===== src/rtl/noc_io_stager.sv =====
// noc_io_stager: stages BRAM reads into a packed NoC input vector (GIN) and drains GON opsum vectors back to BRAM.
// Optional feature macro STAGER_RELU_EN: clamp negative opsum lanes to zero on write-back.
module noc_io_stager #(
  parameter int LANES            = 4,
  parameter int LANE_W           = 8,
  parameter int PSUM_W           = 32,
  parameter int DATA_BITWIDTH    = 32,
  parameter int ADDRESS_BITWIDTH = 32
) (
  input  logic                          clk,
  input  logic                          rst,
  input  logic                          ld_valid,
  output logic                          ld_ready,
  input  logic [$clog2(LANES)-1:0]      ld_lane,
  input  logic                          ld_pad,
  input  logic                          ld_last,
  input  logic [DATA_BITWIDTH-1:0]      bram_rdata,
  output logic                          gin_enable,
  input  logic                          gin_ready,
  output logic [LANES*LANE_W-1:0]       gin_value,
  input  logic                          gon_enable,
  output logic                          gon_ready,
  input  logic [LANES*PSUM_W-1:0]       gon_value,
  input  logic [ADDRESS_BITWIDTH-1:0]   wr_base,
  output logic [ADDRESS_BITWIDTH-1:0]   oarg_address,
  output logic [DATA_BITWIDTH-1:0]      oarg_wdata,
  output logic                          oarg_e,
  output logic [3:0]                    oarg_we,
  output logic                          drain_done
);

  localparam int LANE_IDX_W = $clog2(LANES);
  localparam logic [LANE_IDX_W-1:0]       LAST_LANE = LANE_IDX_W'(LANES - 1);
  localparam logic [ADDRESS_BITWIDTH-1:0] ADDR_STEP = ADDRESS_BITWIDTH'(4);

  typedef enum logic [1:0] {IN_FILL, IN_CAPT, IN_SEND} in_state_e;
  typedef enum logic       {OUT_IDLE, OUT_DRAIN}       out_state_e;

  // ---------------------------------------------------------------------------
  // Input side
  // ---------------------------------------------------------------------------
  in_state_e              in_state_reg;
  logic [LANE_IDX_W-1:0]  lane_idx_reg;
  logic                   pad_reg;
  logic                   last_reg;
  logic                   ld_ready_reg;
  logic                   gin_enable_reg;
  logic [LANE_W-1:0]      lane_reg [LANES];

  always_ff @(posedge clk or negedge rst) begin
    if (!rst) begin
      in_state_reg   <= IN_FILL;
      lane_idx_reg   <= '0;
      pad_reg        <= 1'b0;
      last_reg       <= 1'b0;
      ld_ready_reg   <= 1'b1;
      gin_enable_reg <= 1'b0;
      for (int i = 0; i < LANES; i++) begin
        lane_reg[i] <= '0;
      end
    end else begin
      case (in_state_reg)
        IN_FILL: begin
          if (ld_valid) begin
            lane_idx_reg <= ld_lane;
            pad_reg      <= ld_pad;
            last_reg     <= ld_last;
            ld_ready_reg <= 1'b0;
            in_state_reg <= IN_CAPT;
          end
        end
        IN_CAPT: begin
          // BRAM data for the request issued in IN_FILL is valid in this cycle.
          lane_reg[lane_idx_reg] <= pad_reg ? '0 : bram_rdata[LANE_W-1:0];
          if (last_reg) begin
            gin_enable_reg <= 1'b1;
            in_state_reg   <= IN_SEND;
          end else begin
            ld_ready_reg <= 1'b1;
            in_state_reg <= IN_FILL;
          end
        end
        IN_SEND: begin
          if (gin_ready) begin
            gin_enable_reg <= 1'b0;
            ld_ready_reg   <= 1'b1;
            in_state_reg   <= IN_FILL;
          end
        end
        default: begin
          gin_enable_reg <= 1'b0;
          ld_ready_reg   <= 1'b1;
          in_state_reg   <= IN_FILL;
        end
      endcase
    end
  end

  assign ld_ready   = ld_ready_reg;
  assign gin_enable = gin_enable_reg;

  // Lane 0 sits in the most significant slot of the GIN vector.
  for (genvar gi = 0; gi < LANES; gi++) begin : g_gin_pack
    assign gin_value[(LANES-1-gi)*LANE_W +: LANE_W] = lane_reg[gi];
  end

  if (LANE_W < DATA_BITWIDTH) begin : g_rdata_hi
    logic unused_rdata_hi;
    assign unused_rdata_hi = ^bram_rdata[DATA_BITWIDTH-1:LANE_W];
  end

  // ---------------------------------------------------------------------------
  // Output side
  // ---------------------------------------------------------------------------
  function automatic logic [DATA_BITWIDTH-1:0] relu(input logic [PSUM_W-1:0] v);
`ifdef STAGER_RELU_EN
    return v[PSUM_W-1] ? '0 : v;
`else
    return v;
`endif
  endfunction

  logic [PSUM_W-1:0] gon_lane [LANES];

  // Lane 0 sits in the least significant slot of the GON vector.
  for (genvar gi = 0; gi < LANES; gi++) begin : g_gon_unpack
    assign gon_lane[gi] = gon_value[gi*PSUM_W +: PSUM_W];
  end

  out_state_e                  out_state_reg;
  logic [LANE_IDX_W-1:0]       k_reg;
  logic [LANE_IDX_W-1:0]       k_next;
  logic [PSUM_W-1:0]           psum_reg [LANES];
  logic                        gon_ready_reg;
  logic                        drain_done_reg;
  logic                        oarg_e_reg;
  logic [3:0]                  oarg_we_reg;
  logic [ADDRESS_BITWIDTH-1:0] oarg_address_reg;
  logic [DATA_BITWIDTH-1:0]    oarg_wdata_reg;

  assign k_next = k_reg + LANE_IDX_W'(1);

  // Write-port outputs are registered one step ahead: the accept edge already
  // loads lane 0's write, so every OUT_DRAIN cycle presents a valid write.
  always_ff @(posedge clk or negedge rst) begin
    if (!rst) begin
      out_state_reg    <= OUT_IDLE;
      k_reg            <= '0;
      gon_ready_reg    <= 1'b1;
      drain_done_reg   <= 1'b0;
      oarg_e_reg       <= 1'b0;
      oarg_we_reg      <= 4'h0;
      oarg_address_reg <= '0;
      oarg_wdata_reg   <= '0;
      for (int i = 0; i < LANES; i++) begin
        psum_reg[i] <= '0;
      end
    end else begin
      drain_done_reg <= 1'b0;
      case (out_state_reg)
        OUT_IDLE: begin
          if (gon_enable) begin
            for (int i = 0; i < LANES; i++) begin
              psum_reg[i] <= gon_lane[i];
            end
            k_reg            <= '0;
            gon_ready_reg    <= 1'b0;
            oarg_e_reg       <= 1'b1;
            oarg_we_reg      <= 4'hF;
            oarg_address_reg <= wr_base;
            oarg_wdata_reg   <= relu(gon_lane[0]);
            out_state_reg    <= OUT_DRAIN;
          end
        end
        OUT_DRAIN: begin
          if (k_reg == LAST_LANE) begin
            gon_ready_reg    <= 1'b1;
            drain_done_reg   <= 1'b1;
            oarg_e_reg       <= 1'b0;
            oarg_we_reg      <= 4'h0;
            oarg_address_reg <= '0;
            oarg_wdata_reg   <= '0;
            out_state_reg    <= OUT_IDLE;
          end else begin
            // Plain add wraps modulo 2^ADDRESS_BITWIDTH.
            k_reg            <= k_next;
            oarg_address_reg <= oarg_address_reg + ADDR_STEP;
            oarg_wdata_reg   <= relu(psum_reg[k_next]);
          end
        end
        default: begin
          gon_ready_reg    <= 1'b1;
          oarg_e_reg       <= 1'b0;
          oarg_we_reg      <= 4'h0;
          oarg_address_reg <= '0;
          oarg_wdata_reg   <= '0;
          out_state_reg    <= OUT_IDLE;
        end
      endcase
    end
  end

  assign gon_ready    = gon_ready_reg;
  assign drain_done   = drain_done_reg;
  assign oarg_e       = oarg_e_reg;
  assign oarg_we      = oarg_we_reg;
  assign oarg_address = oarg_address_reg;
  assign oarg_wdata   = oarg_wdata_reg;

endmodule


===== config.mk =====
export PLATFORM = asap7
export DESIGN_NAME = noc_io_stager
export DESIGN_NICKNAME = d
export VERILOG_FILES = /design/src/rtl/noc_io_stager.sv
export SDC_FILE = /design/constraint.sdc
export NUM_CORES = 1
export LEC_CHECK = 0
export BUFFER_PORTS_ARGS = -buffer_cell BUFx2_ASAP7_75t_R
export CAP_MARGIN = 5
export CELL_PAD_IN_SITES_DETAIL_PLACEMENT = 1
export CELL_PAD_IN_SITES_GLOBAL_PLACEMENT = 1
export CORE_ASPECT_RATIO = 0.75
export CORE_UTILIZATION = 34
export CORNER = BC
export CTS_BUF_LIST = BUFx8_ASAP7_75t_R
export CTS_CLUSTER_DIAMETER = 15
export CTS_CLUSTER_SIZE = 30
export DETAILED_ROUTE_END_ITERATION = 8
export PLACE_DENSITY = 0.72
export RECOVER_POWER = 100
export SYNTH_ARGS = -nofsm -noshare
export SYNTH_HDL_FRONTEND = slang
export SYNTH_SLANG_ARGS = --single-unit

===== constraint.sdc =====
# times in ps, capacitances in fF
create_clock -name clk -period 310 [get_ports clk]
set_clock_uncertainty 10 [all_clocks]
set_input_delay 77.5 -clock clk [delete_from_list [all_inputs] [get_ports clk]]
set_output_delay 77.5 -clock clk [all_outputs]
set_load 2 [all_outputs]

== After elaboration in Yosys (flattened, before gate mapping) ==
Index checks and enable logic that the tools add are counted.
Operators by class
  add/subtract/negate cells: 2
  $lt $le $gt $ge: 3
  equality and inequality tests: 10
  muxes and demuxes: 41
  bitwise logic cells: 4
  reduce and logical (&&, ||, !) cells: 9
Operator list (count)
  $mux W32: 6
  $pmux W32 S2: 2
  $bmux W32 S2: 1
  $add A32 B3 Y32 const B: 1
  $bwmux W32: 1
  $demux W8 S2: 1
  $mux W8: 2
  $mux W1: 13
  $ne A2 B2 Y1 const B: 6
  $mux W2: 5
  $reduce_and A2 Y1: 5
  $mux W4: 2
  $pmux W4 S2: 1
  $ge A3 B3 Y1 const B: 2
  $not A2 Y3: 2
  $pmux W1 S2: 3
  $pmux W1 S3: 2
  $pmux W2 S3: 1
  $reduce_and A3 Y1: 2
  $eq A2 B2 Y1 const B: 2
  $pmux W2 S2: 1
  $lt A3 B1 Y1 const B: 1
  $add A2 B1 Y2 const B: 1
  $eq A2 B1 Y1 const B: 1
  other kinds (4): 5
Word-level totals
  register bits: 242
  bits of input ports: 201
  word-level logic and storage cells: 91

== Longest topological paths before layout ==
Gate-level depths: netlist of the first run.
  word-level depth: 7
  mapped depth: 7
  gate-level depth less buffers: 5

== Least setup slack after synthesis of the first run ==
No wires, ideal clock.
  path type: flip-flop to flip-flop
  start: register oarg_address_reg[17] (netlist: oarg_address[17])
  end: register oarg_address_reg[24] (netlist: oarg_address[24])
  arrival time: 208.8 ps
  required time: 294.3 ps
  path slack: 85.5 ps
  stages on the path, launching flop included: 6
  path buffers: 0
  clock period less this slack: 224.5 ps
  path through: DFFASRHQNx1 -> OR5x1 -> OR4x1 -> OR3x2 -> OA211x2 -> AO221x2
On the way
  cells in the longest elaborated chain, start to end: 3
Ends and longest elaborated chain
  start, declared: RTL line 138  | logic [ADDRESS_BITWIDTH-1:0] oarg_address_reg;
  start signal, assigned: RTL line 170  | oarg_address_reg <= wr_base;
  start signal, assigned: RTL line 187  | oarg_address_reg <= oarg_address_reg + ADDR_STEP;
  $add A32 B3 Y32: RTL line 187
  $mux W32: RTL line 176  | if (k_reg == LAST_LANE) begin
  $pmux W32 S2: RTL line 160  | case (out_state_reg)
Every way passes these cells.
A chain may end at the register's enable or synchronous reset.

== Worst setup path in the final report of the first run ==
  start: register out_state_reg
  end: register oarg_wdata_reg[21] (netlist: oarg_wdata[21])
On the way
  cells in the longest elaborated chain, start to end: 2
Ends and longest elaborated chain
  start, declared: RTL line 130  | out_state_e out_state_reg;
  start signal, assigned: RTL line 147  | out_state_reg <= OUT_IDLE;
  start signal, assigned: RTL line 172  | out_state_reg <= OUT_DRAIN;
  start signal, assigned: RTL line 183  | out_state_reg <= OUT_IDLE;
  $not A1 Y1 (no source line)
  $pmux W32 S2 or $ne A2 B2 Y1 (tied branches)
  end signal, assigned: RTL line 171  | oarg_wdata_reg <= relu(gon_lane[0]);
  end signal, assigned: RTL line 188  | oarg_wdata_reg <= relu(psum_reg[k_next]);
  end, declared: RTL line 139  | logic [DATA_BITWIDTH-1:0] oarg_wdata_reg;
Parallel ways exist; a longest one is shown, timed or not.

==> flow_metrics.py, run 1 <==
metrics = {
    "layout": {
        "area_growth_pct": 21.8,
        "final_cell_area_um2": 179,
        "instances_no_fill": 1591,
        "fin_nets": 1660,
        "final_cell_mix": "BUFx2 (300), DFFASRHQNx1 (206), TIEHIx1 (206), AO21x1 (151), INVx1 (146)",
        "layout_commonest_cell": "BUFx2",
        "antennaDiodeCount": 0,
        "largest_reg_flops": 96,
        "final_layout_size_suffix_gt1_frac": 0.300,
    },
    "global_route": {
        "grt_overflow": 0,
        "grt_pass1_wl_mm": 6.31,
        "grt_pass1_vias": 10875,
        "grt_max_degree": 47,
        "grt_usage": 0.0955,
    },
    "yosys": {
        "synth_area_leaders": "DFFASRHQNx1 (53%), AO21x1 (9.0%), NAND2x1 (5.6%)",
        "synth_top_area_share": 0.530,
        "syn_avg_cell_area_um2": 0.146,
        "async_flop_share": 1.00,
        "yosysWarningCount": 1,
        "synth-seq-cells": 206,
        "synth_cell_types": 29,
        "synthCells": 1008,
        "ys.flop_type": "DFFASRHQNx1",
        "yosys.area.top_type": "DFFASRHQNx1",
        "netlist_area_um2": 147,
        "synth_seq_area_share": 0.530,
    },
    "routing": {
        "wl_m3_mm": 1.87,
        "dr.pass1.iters": 4,
        "wl_mm": 4.20,
        "first_iter_violations": 313,
        "routedWlPerCell_um": 2.64,
        "vias": 11699,
        "route.detailed.drc": 0,
        "avgViaCountPerCell": 7.35,
        "m2_length_mm": 1.65,
        "ant_nets": 0,
        "top_layer": "M5",
        "wl_m4_um": 438,
    },
    "placed_design": {
        "port_buffers": 281,
        "place_ws_ps": 54.2,
        "dp_hpwl_mm": 3.12,
        "dp.cells": 1579,
        "place_area_um2": 178,
        "place_congestion": 0.582,
    },
    "floorplanning": {
        "fp.coreArea_um2": 427,
        "initial_core_util": 0.345,
        "die_y_um": 20.0,
        "std_cell_rows": 66,
        "fp.dieArea_um2": 521,
        "ioPinCount": 306,
        "fp.dieW_um": 26.0,
    },
    "sta": {
        "setup_viol": 0,
        "setup_tns_ps": 0,
        "relSlewSlack": 0.500,
        "fmax_mhz": 3780,
        "hold_violations": 0,
        "fin_crit_ps": 264,
        "period_share": 0.853,
        "maxSlewViolCount": 0,
        "tightest_slew_ps": 160,
        "finalWorstSetupSlack_ps": 45.5,
        "grt_setup_unrepaired": "no",
    },
    "clock_tree": {
        "clockBufferDepth": 3,
        "clkTransAtPathRegs_ps": 27,
        "cts_sinks": 206,
        "tritoncts": "done",
        "ctsHoldBuffers": 0,
        "clock_latency_ps": 63,
        "cts_setup_buffers": 0,
        "cts_buffers": 10,
        "cts-root-buf": "BUFx8",
        "htree_levels": 1,
        "cts_resized": 0,
    },
    "critical_path": {
        "critPathMostFrequentCell": "BUFx2",
        "cp_data_required_time_ps": 349,
        "critPathTopFamily": "buffers and inverters",
        "cp_slowest_cell": "DFFASRHQNx1",
        "cp_data_arrival_time_ps": 303,
        "worst-setup-path-type": "register to register",
        "cp-end-kind": "register",
        "path_buf_inv": 2,
        "cp-start-kind": "register",
        "cp_max_fo": 31,
        "cp_cell_sequence": "BUFx2, AND2x2, BUFx2, AO222x2",
        "cpPeakStageDelay_ps": 60,
    },
    "pwr": {
        "p_per_area_mw_per_mm2": 27700,
        "p_leak_nw": 78.2,
        "ir_drop_mv": 6.53,
    },
    "min_path": {
        "hold_path_class": "primary input to register",
    },
    "run_status": {
        "status": "finished clean",
    },
    "flow_run": {
        "drv_cap": 0,
    },
}
-- worst register-to-register path: cells and delay by family, from the launching register on --
family / cells / stage delay (ps)
compound gates: 1 / 45
flops: 1 / 60
buf+inv: 2 / 96
simple gates: 1 / 41
-- final cells by class --
| type | instances | area [um^2] |
|---|---|---|
| Timing Repair Buffer | 312 | 23.1 |
| Fill cell | 2719 | 248 |
| Inverter | 146 | 6.39 |
| Multi-Input combinational cell | 577 | 56.9 |
| Clock inverter | 1 | 0.0729 |
| Tap cell | 132 | 3.85 |
| Clock buffer | 11 | 1.92 |
| Tie cell | 206 | 9.01 |
| Sequential cell | 206 | 78.1 |
-- logic make-up after synthesis --
logic type | share of synthesized area
other | 0.000297
AND/OR/NAND/NOR | 0.168
buffers and inverters | 0.0826
AO/OA/AOI/OAI | 0.215
XOR/XNOR | 0.00446
flip-flops | 0.530
-- metal layers --
| layer | vias to the layer above | global-route usage |
|---|---|---|
| M1 | 4105 | - |
| M2 | 6557 | 0.235 |
| M3 | 835 | 0.176 |
| M4 | 202 | 0.0281 |
| M5 | 0 | 0.0319 |
| M6 | 0 | 0 |
| M7 | - | 0 |
-- synth_stat cells, types with 2 or more instances --
library cell	number
AND4x1	3
OR3x1	15
NOR2x1	71
AOI21x1	2
XNOR2x2	3
INVx1	146
AO32x1	52
DFFASRHQNx1	206
OAI21x1	6
OR4x1	13
AND2x2	29
OR5x1	4
AO221x1	5
BUFx2	76
AO222x2	32
NAND2x1	94
OA21x2	39
AND3x1	40
AO22x1	5
AO21x1	151
OR2x2	8
-- per-stage QoR --
stage	total power [mW]	hold slack (ps)	util
6_report	4.96	14.2	0.420
3_5_place_dp	4.54	28.9	0.416
4_1_cts	4.99	12.6	0.421
2_1_floorplan	3.94	26.9	-
3_3_place_gp	4.50	29.1	0.416
5_1_grt	5.15	11.3	0.420
-- report_power, final --
group	switching (mW)	total (mW)	internal, mW
registers	0.359	2.03	1.67
clock network	0.304	0.470	0.166
logic	1.27	2.46	1.19
total	1.94	4.96	3.03
-- path summary, 6_finish.rpt --
path	from	end	slack, ps	cells past startpoint
setup / recovery	out_state_reg	oarg_wdata[21]	46	4
hold / removal	gon_value[60]	psum_reg[92]	14	2
setup reg to reg	out_state_reg	oarg_wdata[21]	46	4
hold reg to reg	ld_ready	ld_ready	30	1
max in group asynchronous	rst	oarg_address[27]	134	2
min in group asynchronous	rst	oarg_wdata[4]	26	1
No activity file was read; power rests on OpenSTA's default activity.
==> run 2: changes to the inputs <==
Settings changed: ABC_AREA set to 1.
==> run 2 against run 1 <==
  * Clock-buffer cell count did not move
  * Sequential share of layout area fell by 1.7 points
  * Sequential power barely moved
  * Maximum frequency fell by 4.5%
  * Die area rose by 4.4%
  * Total power rose by 2.1%
  * Flip-flop and latch count did not move
  * Routed wire length fell by 0.38%
  * Cell count rose by 5.4%
  * Register-to-register slack got worse by 12 ps
  * Critical path type unchanged
  * Largest power group unchanged
==> flow_metrics.py, run 2 <==
metrics = {
    "run_status": {
        "status": "finished clean",
    },
    "routing": {
        "routedWlPerCell_um": 2.50,
        "ant_nets": 0,
        "vias": 11776,
        "first_iter_violations": 289,
        "avgViaCountPerCell": 7.02,
        "wl_mm": 4.19,
        "dr.pass1.iters": 4,
        "route.detailed.drc": 0,
    },
    "critical_path": {
        "path_buf_inv": 2,
        "cp-start-kind": "register",
        "cp_data_arrival_time_ps": 326,
        "cp_data_required_time_ps": 359,
        "cpPeakStageDelay_ps": 75,
        "critPathMostFrequentCell": "BUFx2",
        "cp_cell_sequence": "BUFx2, AND2x2, BUFx2, NOR2x1, AO21x1",
        "worst-setup-path-type": "register to register",
        "critPathTopFamily": "buffers and inverters",
        "cp-end-kind": "register",
        "cp_max_fo": 54,
        "cp_slowest_cell": "BUFx2",
    },
    "layout": {
        "instances_no_fill": 1677,
        "multiInputGateArea_um2": 63.6,
        "seqCellArea_um2": 78.1,
        "layout_commonest_cell": "BUFx2",
        "area_growth_pct": 20.8,
        "fin_nets": 1742,
        "final_layout_size_suffix_gt1_frac": 0.234,
        "final_cell_area_um2": 186,
        "fillers": 2856,
        "antennaDiodeCount": 0,
        "final_cell_mix": "BUFx2 (299), AO21x1 (216), DFFASRHQNx1 (206), TIEHIx1 (206), INVx1 (157)",
        "largest_reg_flops": 96,
    },
    "floorplanning": {
        "ioPinCount": 306,
        "die_y_um": 20.4,
        "fp.dieArea_um2": 544,
        "initial_core_util": 0.342,
        "fp.dieW_um": 26.6,
        "std_cell_rows": 68,
        "fp.coreArea_um2": 451,
    },
    "yosys": {
        "synth_top_area_share": 0.506,
        "synth.most_common_cell": "AO21x1",
        "async_flop_share": 1.00,
        "yosysWarningCount": 1,
        "synthCells": 1088,
        "synth_common_cells": "AO21x1 (216), DFFASRHQNx1 (206), INVx1 (153)",
        "synth_cell_types": 31,
        "ys.flop_type": "DFFASRHQNx1",
        "synth-seq-cells": 206,
        "synth_seq_area_share": 0.506,
        "synth_area_leaders": "DFFASRHQNx1 (51%), AO21x1 (12%), AND3x1 (6.2%)",
        "syn_avg_cell_area_um2": 0.142,
        "yosys.area.top_type": "DFFASRHQNx1",
        "netlist_area_um2": 154,
    },
    "clock_tree": {
        "tritoncts": "done",
        "ctsHoldBuffers": 0,
        "clockBufferDepth": 3,
        "cts_buffers": 10,
        "clock_latency_ps": 66,
        "clkTransAtPathRegs_ps": 35,
        "htree_levels": 1,
        "cts_sinks": 206,
        "cts_resized": 0,
        "cts-root-buf": "BUFx8",
        "cts_setup_buffers": 0,
    },
    "placed_design": {
        "port_buffers": 281,
        "place_area_um2": 185,
        "dp_hpwl_mm": 3.16,
        "dp.cells": 1665,
        "place_congestion": 0.559,
    },
    "sta": {
        "relSlewSlack": 0.345,
        "setup_viol": 0,
        "fmax_mhz": 3610,
        "tightest_slew_ps": 210,
        "grt_setup_unrepaired": "no",
        "period_share": 0.893,
        "fin_crit_ps": 277,
        "setup_tns_ps": 0,
        "maxSlewViolCount": 0,
        "hold_violations": 0,
    },
    "min_path": {
        "hold_path_class": "primary input to register",
    },
    "pwr": {
        "switching_share": 0.411,
        "p_int_mw": 2.98,
        "finalPower_mw": 5.07,
        "pwr-share-seq": 0.396,
        "clockPowerShare": 0.092,
        "p_per_area_mw_per_mm2": 27200,
        "p_sw_mw": 2.08,
        "p_comb_frac": 0.512,
        "ir_drop_mv": 6.82,
        "p_leak_nw": 78.6,
    },
    "global_route": {
        "grt_overflow": 0,
        "grt_pass1_vias": 11256,
        "grt_usage": 0.0914,
        "grt_max_degree": 68,
        "grt_pass1_wl_mm": 6.30,
    },
    "flow_run": {
        "drv_cap": 0,
    },
}
run 2: cell types whose count changed after synthesis, moves of 13 or more:
cell and change:
AND3x1 +69, AO21x1 +65, NAND2x1 -53, AO32x1 -51, OAI21x1 +38, NOR2x1 +35, OA21x2 -33, AO222x2 -32
AOI21x1 +27, AO22x1 +20, AND2x2 -19, AO221x1 +17, OR3x1 -14, OR4x1 -13
run 2: cell families (layout without fill, tap and decap cells):
family	after synthesis	in the layout	share of synthesized area
compound gates	359	359	0.239
xor+xnor	5	5	0.00539
buf+inv	232	480	0.0815
other cells	1	206	0.000283
flops	206	206	0.506
simple gates	285	285	0.168
run 2: through the flow:
stage,setup slack (ps),util,hold slack [ps]
after floorplan,120,-,26.9
after global placement,75.0,0.411,28.3
after detailed placement,75.2,0.411,29.1
after CTS,50.0,0.415,10.6
after global routing,29.9,0.413,9.88
final,33.2,0.413,10.0
run 2: area by class of cell:
type | count | area share
clock buffers | 11 | 0.0103
multi-input cells | 649 | 0.341
well taps | 136 | 0.0213
inverters | 159 | 0.0375
repair buffers | 309 | 0.122
flip-flops and latches | 206 | 0.419
clock inverters | 1 | 0.000391
tie cells | 206 | 0.0483
run 2: power by group through the flow:
stage | Sequential (mW) | Clock (mW) | Combinational [mW]
6_report | 2.01 | 0.466 | 2.59
5_1_grt | 2.04 | 0.502 | 2.73
4_1_cts | 2.01 | 0.480 | 2.61
3_5_place_dp | 2.05 | 0 | 2.61
3_3_place_gp | 2.04 | 0 | 2.58
2_1_floorplan | 1.98 | 0 | 2.06
run 2: worst register-to-register path: stages, from the launching register on:
cell,delay [ps]
DFFASRHQNx1,52
BUFx2,33
AND2x2,30
BUFx2,76
NOR2x1,49
AO21x1,22
run 2: worst paths after layout:
| path | startpoint | depth (start not counted) | endpoint | slack (ps) |
|---|---|---|---|---|
| hold / removal | gon_value[124] | 2 | psum_reg[28] | 10 |
| setup / recovery | out_state_reg | 5 | psum_reg[70] | 33 |
| hold reg to reg | ld_ready | 1 | ld_ready | 29 |
| min in group asynchronous | rst | 1 | gin_value[3] | 20 |
| setup reg to reg | out_state_reg | 5 | psum_reg[70] | 33 |
| max in group asynchronous | rst | 2 | oarg_address[28] | 122 |
run 2: metal layers:
metal	routed length, um	vias to the layer above	global-route usage	part of all wire
M7	0	-	0	0
M6	0	0	0	0
M5	261	0	0.0300	0.062
M4	346	216	0.0228	0.083
M3	1910	710	0.174	0.45
M2	1670	6561	0.223	0.40
M1	-	4289	-	-
==> run 3: changes to the inputs <==
Settings changed: CORE_ASPECT_RATIO 0.75 to unset.
==> run 3 against run 2 <==
  * Combinational power hardly changed
  * Core utilization up 0.56 points
  * Hold slack better by 4.6 ps
  * Maximum frequency rose by 6.5%
  * Clock power grew 9.2%
  * Worst setup slack gained 17 ps
  * Cell count rose by 1.2%
  * Critical path depth did not move
  * Non-clock buffer count down 2
  * Sequential power about the same
  * Sequential share of layout area decreased by 0.28 points
  * Largest power group unchanged
==> flow_metrics.py, run 3 (same netlist as run 2, synthesis figures left out) <==
metrics = {
    "floorplanning": {
        "fp.dieArea_um2": 543,
        "initial_core_util": 0.344,
        "std_cell_rows": 78,
        "ioPinCount": 306,
        "fp.dieW_um": 23.3,
        "die_y_um": 23.3,
        "fp.coreArea_um2": 448,
    },
    "critical_path": {
        "cp_data_required_time_ps": 358,
        "worst-setup-path-type": "register to register",
        "r2r-start": "out_state_reg",
        "cp_data_arrival_time_ps": 308,
        "cp-start-kind": "register",
        "crit_path_start": "out_state_reg",
        "cp_max_fo": 18,
        "cp-end-kind": "register",
    },
    "layout": {
        "multiInputGateArea_um2": 63.6,
        "antennaDiodeCount": 0,
        "final_cell_mix": "BUFx2 (296), AO21x1 (216), DFFASRHQNx1 (206), TIEHIx1 (206), INVx1 (157)",
        "fillers": 2876,
        "seqCellArea_um2": 78.1,
        "layout_commonest_cell": "BUFx2",
        "postLayoutCoreUtil": 0.419,
        "area_growth_pct": 21.6,
        "fin_nets": 1741,
        "final_layout_size_suffix_gt1_frac": 0.234,
        "largest_reg_flops": 96,
    },
    "sta": {
        "setup_viol": 0,
        "hold_ws_ps": 14.6,
        "hold_violations": 0,
        "fmax_mhz": 3850,
        "fin_crit_ps": 260,
        "grt_setup_unrepaired": "no",
        "maxSlewViolCount": 0,
        "finalWorstSetupSlack_ps": 50.1,
        "period_share": 0.838,
        "tightest_slew_ps": 195,
        "relSlewSlack": 0.390,
        "setup_tns_ps": 0,
    },
    "placed_design": {
        "place_congestion": 0.553,
        "dp_hpwl_mm": 3.16,
        "port_buffers": 281,
        "place_ws_ps": 59.5,
    },
    "run_status": {
        "status": "finished clean",
    },
    "flow_run": {
        "drv_cap": 0,
    },
    "routing": {
        "first_iter_violations": 287,
        "wl_mm": 4.13,
        "ant_nets": 0,
        "avgViaCountPerCell": 6.82,
        "route.detailed.drc": 0,
        "dr.pass1.iters": 4,
        "routedWlPerCell_um": 2.43,
        "vias": 11567,
    },
    "pwr": {
        "ir_drop_mv": 6.69,
        "pwr-share-seq": 0.396,
        "p_sw_mw": 2.10,
        "p_comb_frac": 0.504,
        "clockPowerShare": 0.100,
        "p_leak_nw": 78.9,
        "p_per_area_mw_per_mm2": 27100,
        "p_int_mw": 2.99,
        "finalPower_mw": 5.09,
        "switching_share": 0.413,
    },
    "clock_tree": {
        "cts_sinks": 206,
        "cts_buffers": 11,
        "clock_latency_ps": 62,
        "clkTransAtPathRegs_ps": 25,
        "cts-root-buf": "BUFx8",
        "htree_levels": 1,
        "ctsHoldBuffers": 0,
        "tritoncts": "done",
        "clockBufferDepth": 3,
        "cts_resized": 0,
        "cts_setup_buffers": 0,
    },
    "min_path": {
        "hold_path_class": "primary input to register",
        "worstHoldStart": "gon_value[44]",
    },
    "global_route": {
        "grt_pass1_vias": 11420,
        "grt_max_degree": 53,
        "grt_usage": 0.0899,
        "grt_pass1_wl_mm": 6.23,
        "grt_overflow": 0,
    },
}
-- run 3: cell types whose count changed in the layout (fill, tap and decap cells not counted) --
cell and delta:
BUFx6f +1, INVx5 +1, INVx3 -1, BUFx2 -3, CKINVDCx8 +1, CKINVDCx11 +1
-- run 3: worst max-delay path, stage by stage, from the launching register on --
cell	delay, ps
DFFASRHQNx1	56
INVx1	28
NOR2x1	49
BUFx2	49
AO22x1	33
AO21x1	16
-- run 3: path summary, 6_finish.rpt --
check,to,slack (ps),depth (start not counted)
min in group asynchronous,gin_value[23],43,1
worst max register to register,oarg_address[14],50,5
worst min-delay path,psum_reg[76],15,2
worst min register to register,ld_ready,29,1
max in group asynchronous,psum_reg[55],140,2
worst max-delay path,oarg_address[14],50,5
-- run 3: power groups by stage --
stage | Combinational (mW) | Sequential [mW] | Clock (mW)
after global routing | 2.70 | 2.04 | 0.545
after detailed placement | 2.59 | 2.05 | 0
after floorplan | 2.06 | 1.98 | 0
final | 2.57 | 2.01 | 0.509
after CTS | 2.60 | 2.02 | 0.518
after global placement | 2.57 | 2.04 | 0
-- run 3: stage by stage --
step           instances  cell area, um^2
2_1_floorplan       1293              163
3_3_place_gp        1683              186
3_5_place_dp        1683              186
4_1_cts             1697              188
5_1_grt             1697              188
6_report            1697              188
-- run 3: area by class of cell --
cell class | count | area share
clock buffers | 11 | 0.0103
repair buffers | 307 | 0.121
tie cells | 206 | 0.0480
multi-input cells | 649 | 0.339
inverters | 159 | 0.0373
clock inverters | 3 | 0.00427
well taps | 156 | 0.0242
flip-flops and latches | 206 | 0.416
-- run 3: per-layer routing --
| layer | vias up | wire (um) | track usage |
|---|---|---|---|
| M3 | 663 | 2010 | 0.187 |
| M6 | 0 | 0 | 0 |
| M4 | 162 | 435 | 0.0311 |
| M1 | 4286 | - | - |
| M7 | - | 0 | 0 |
| M5 | 0 | 197 | 0.0258 |
| M2 | 6456 | 1490 | 0.196 |
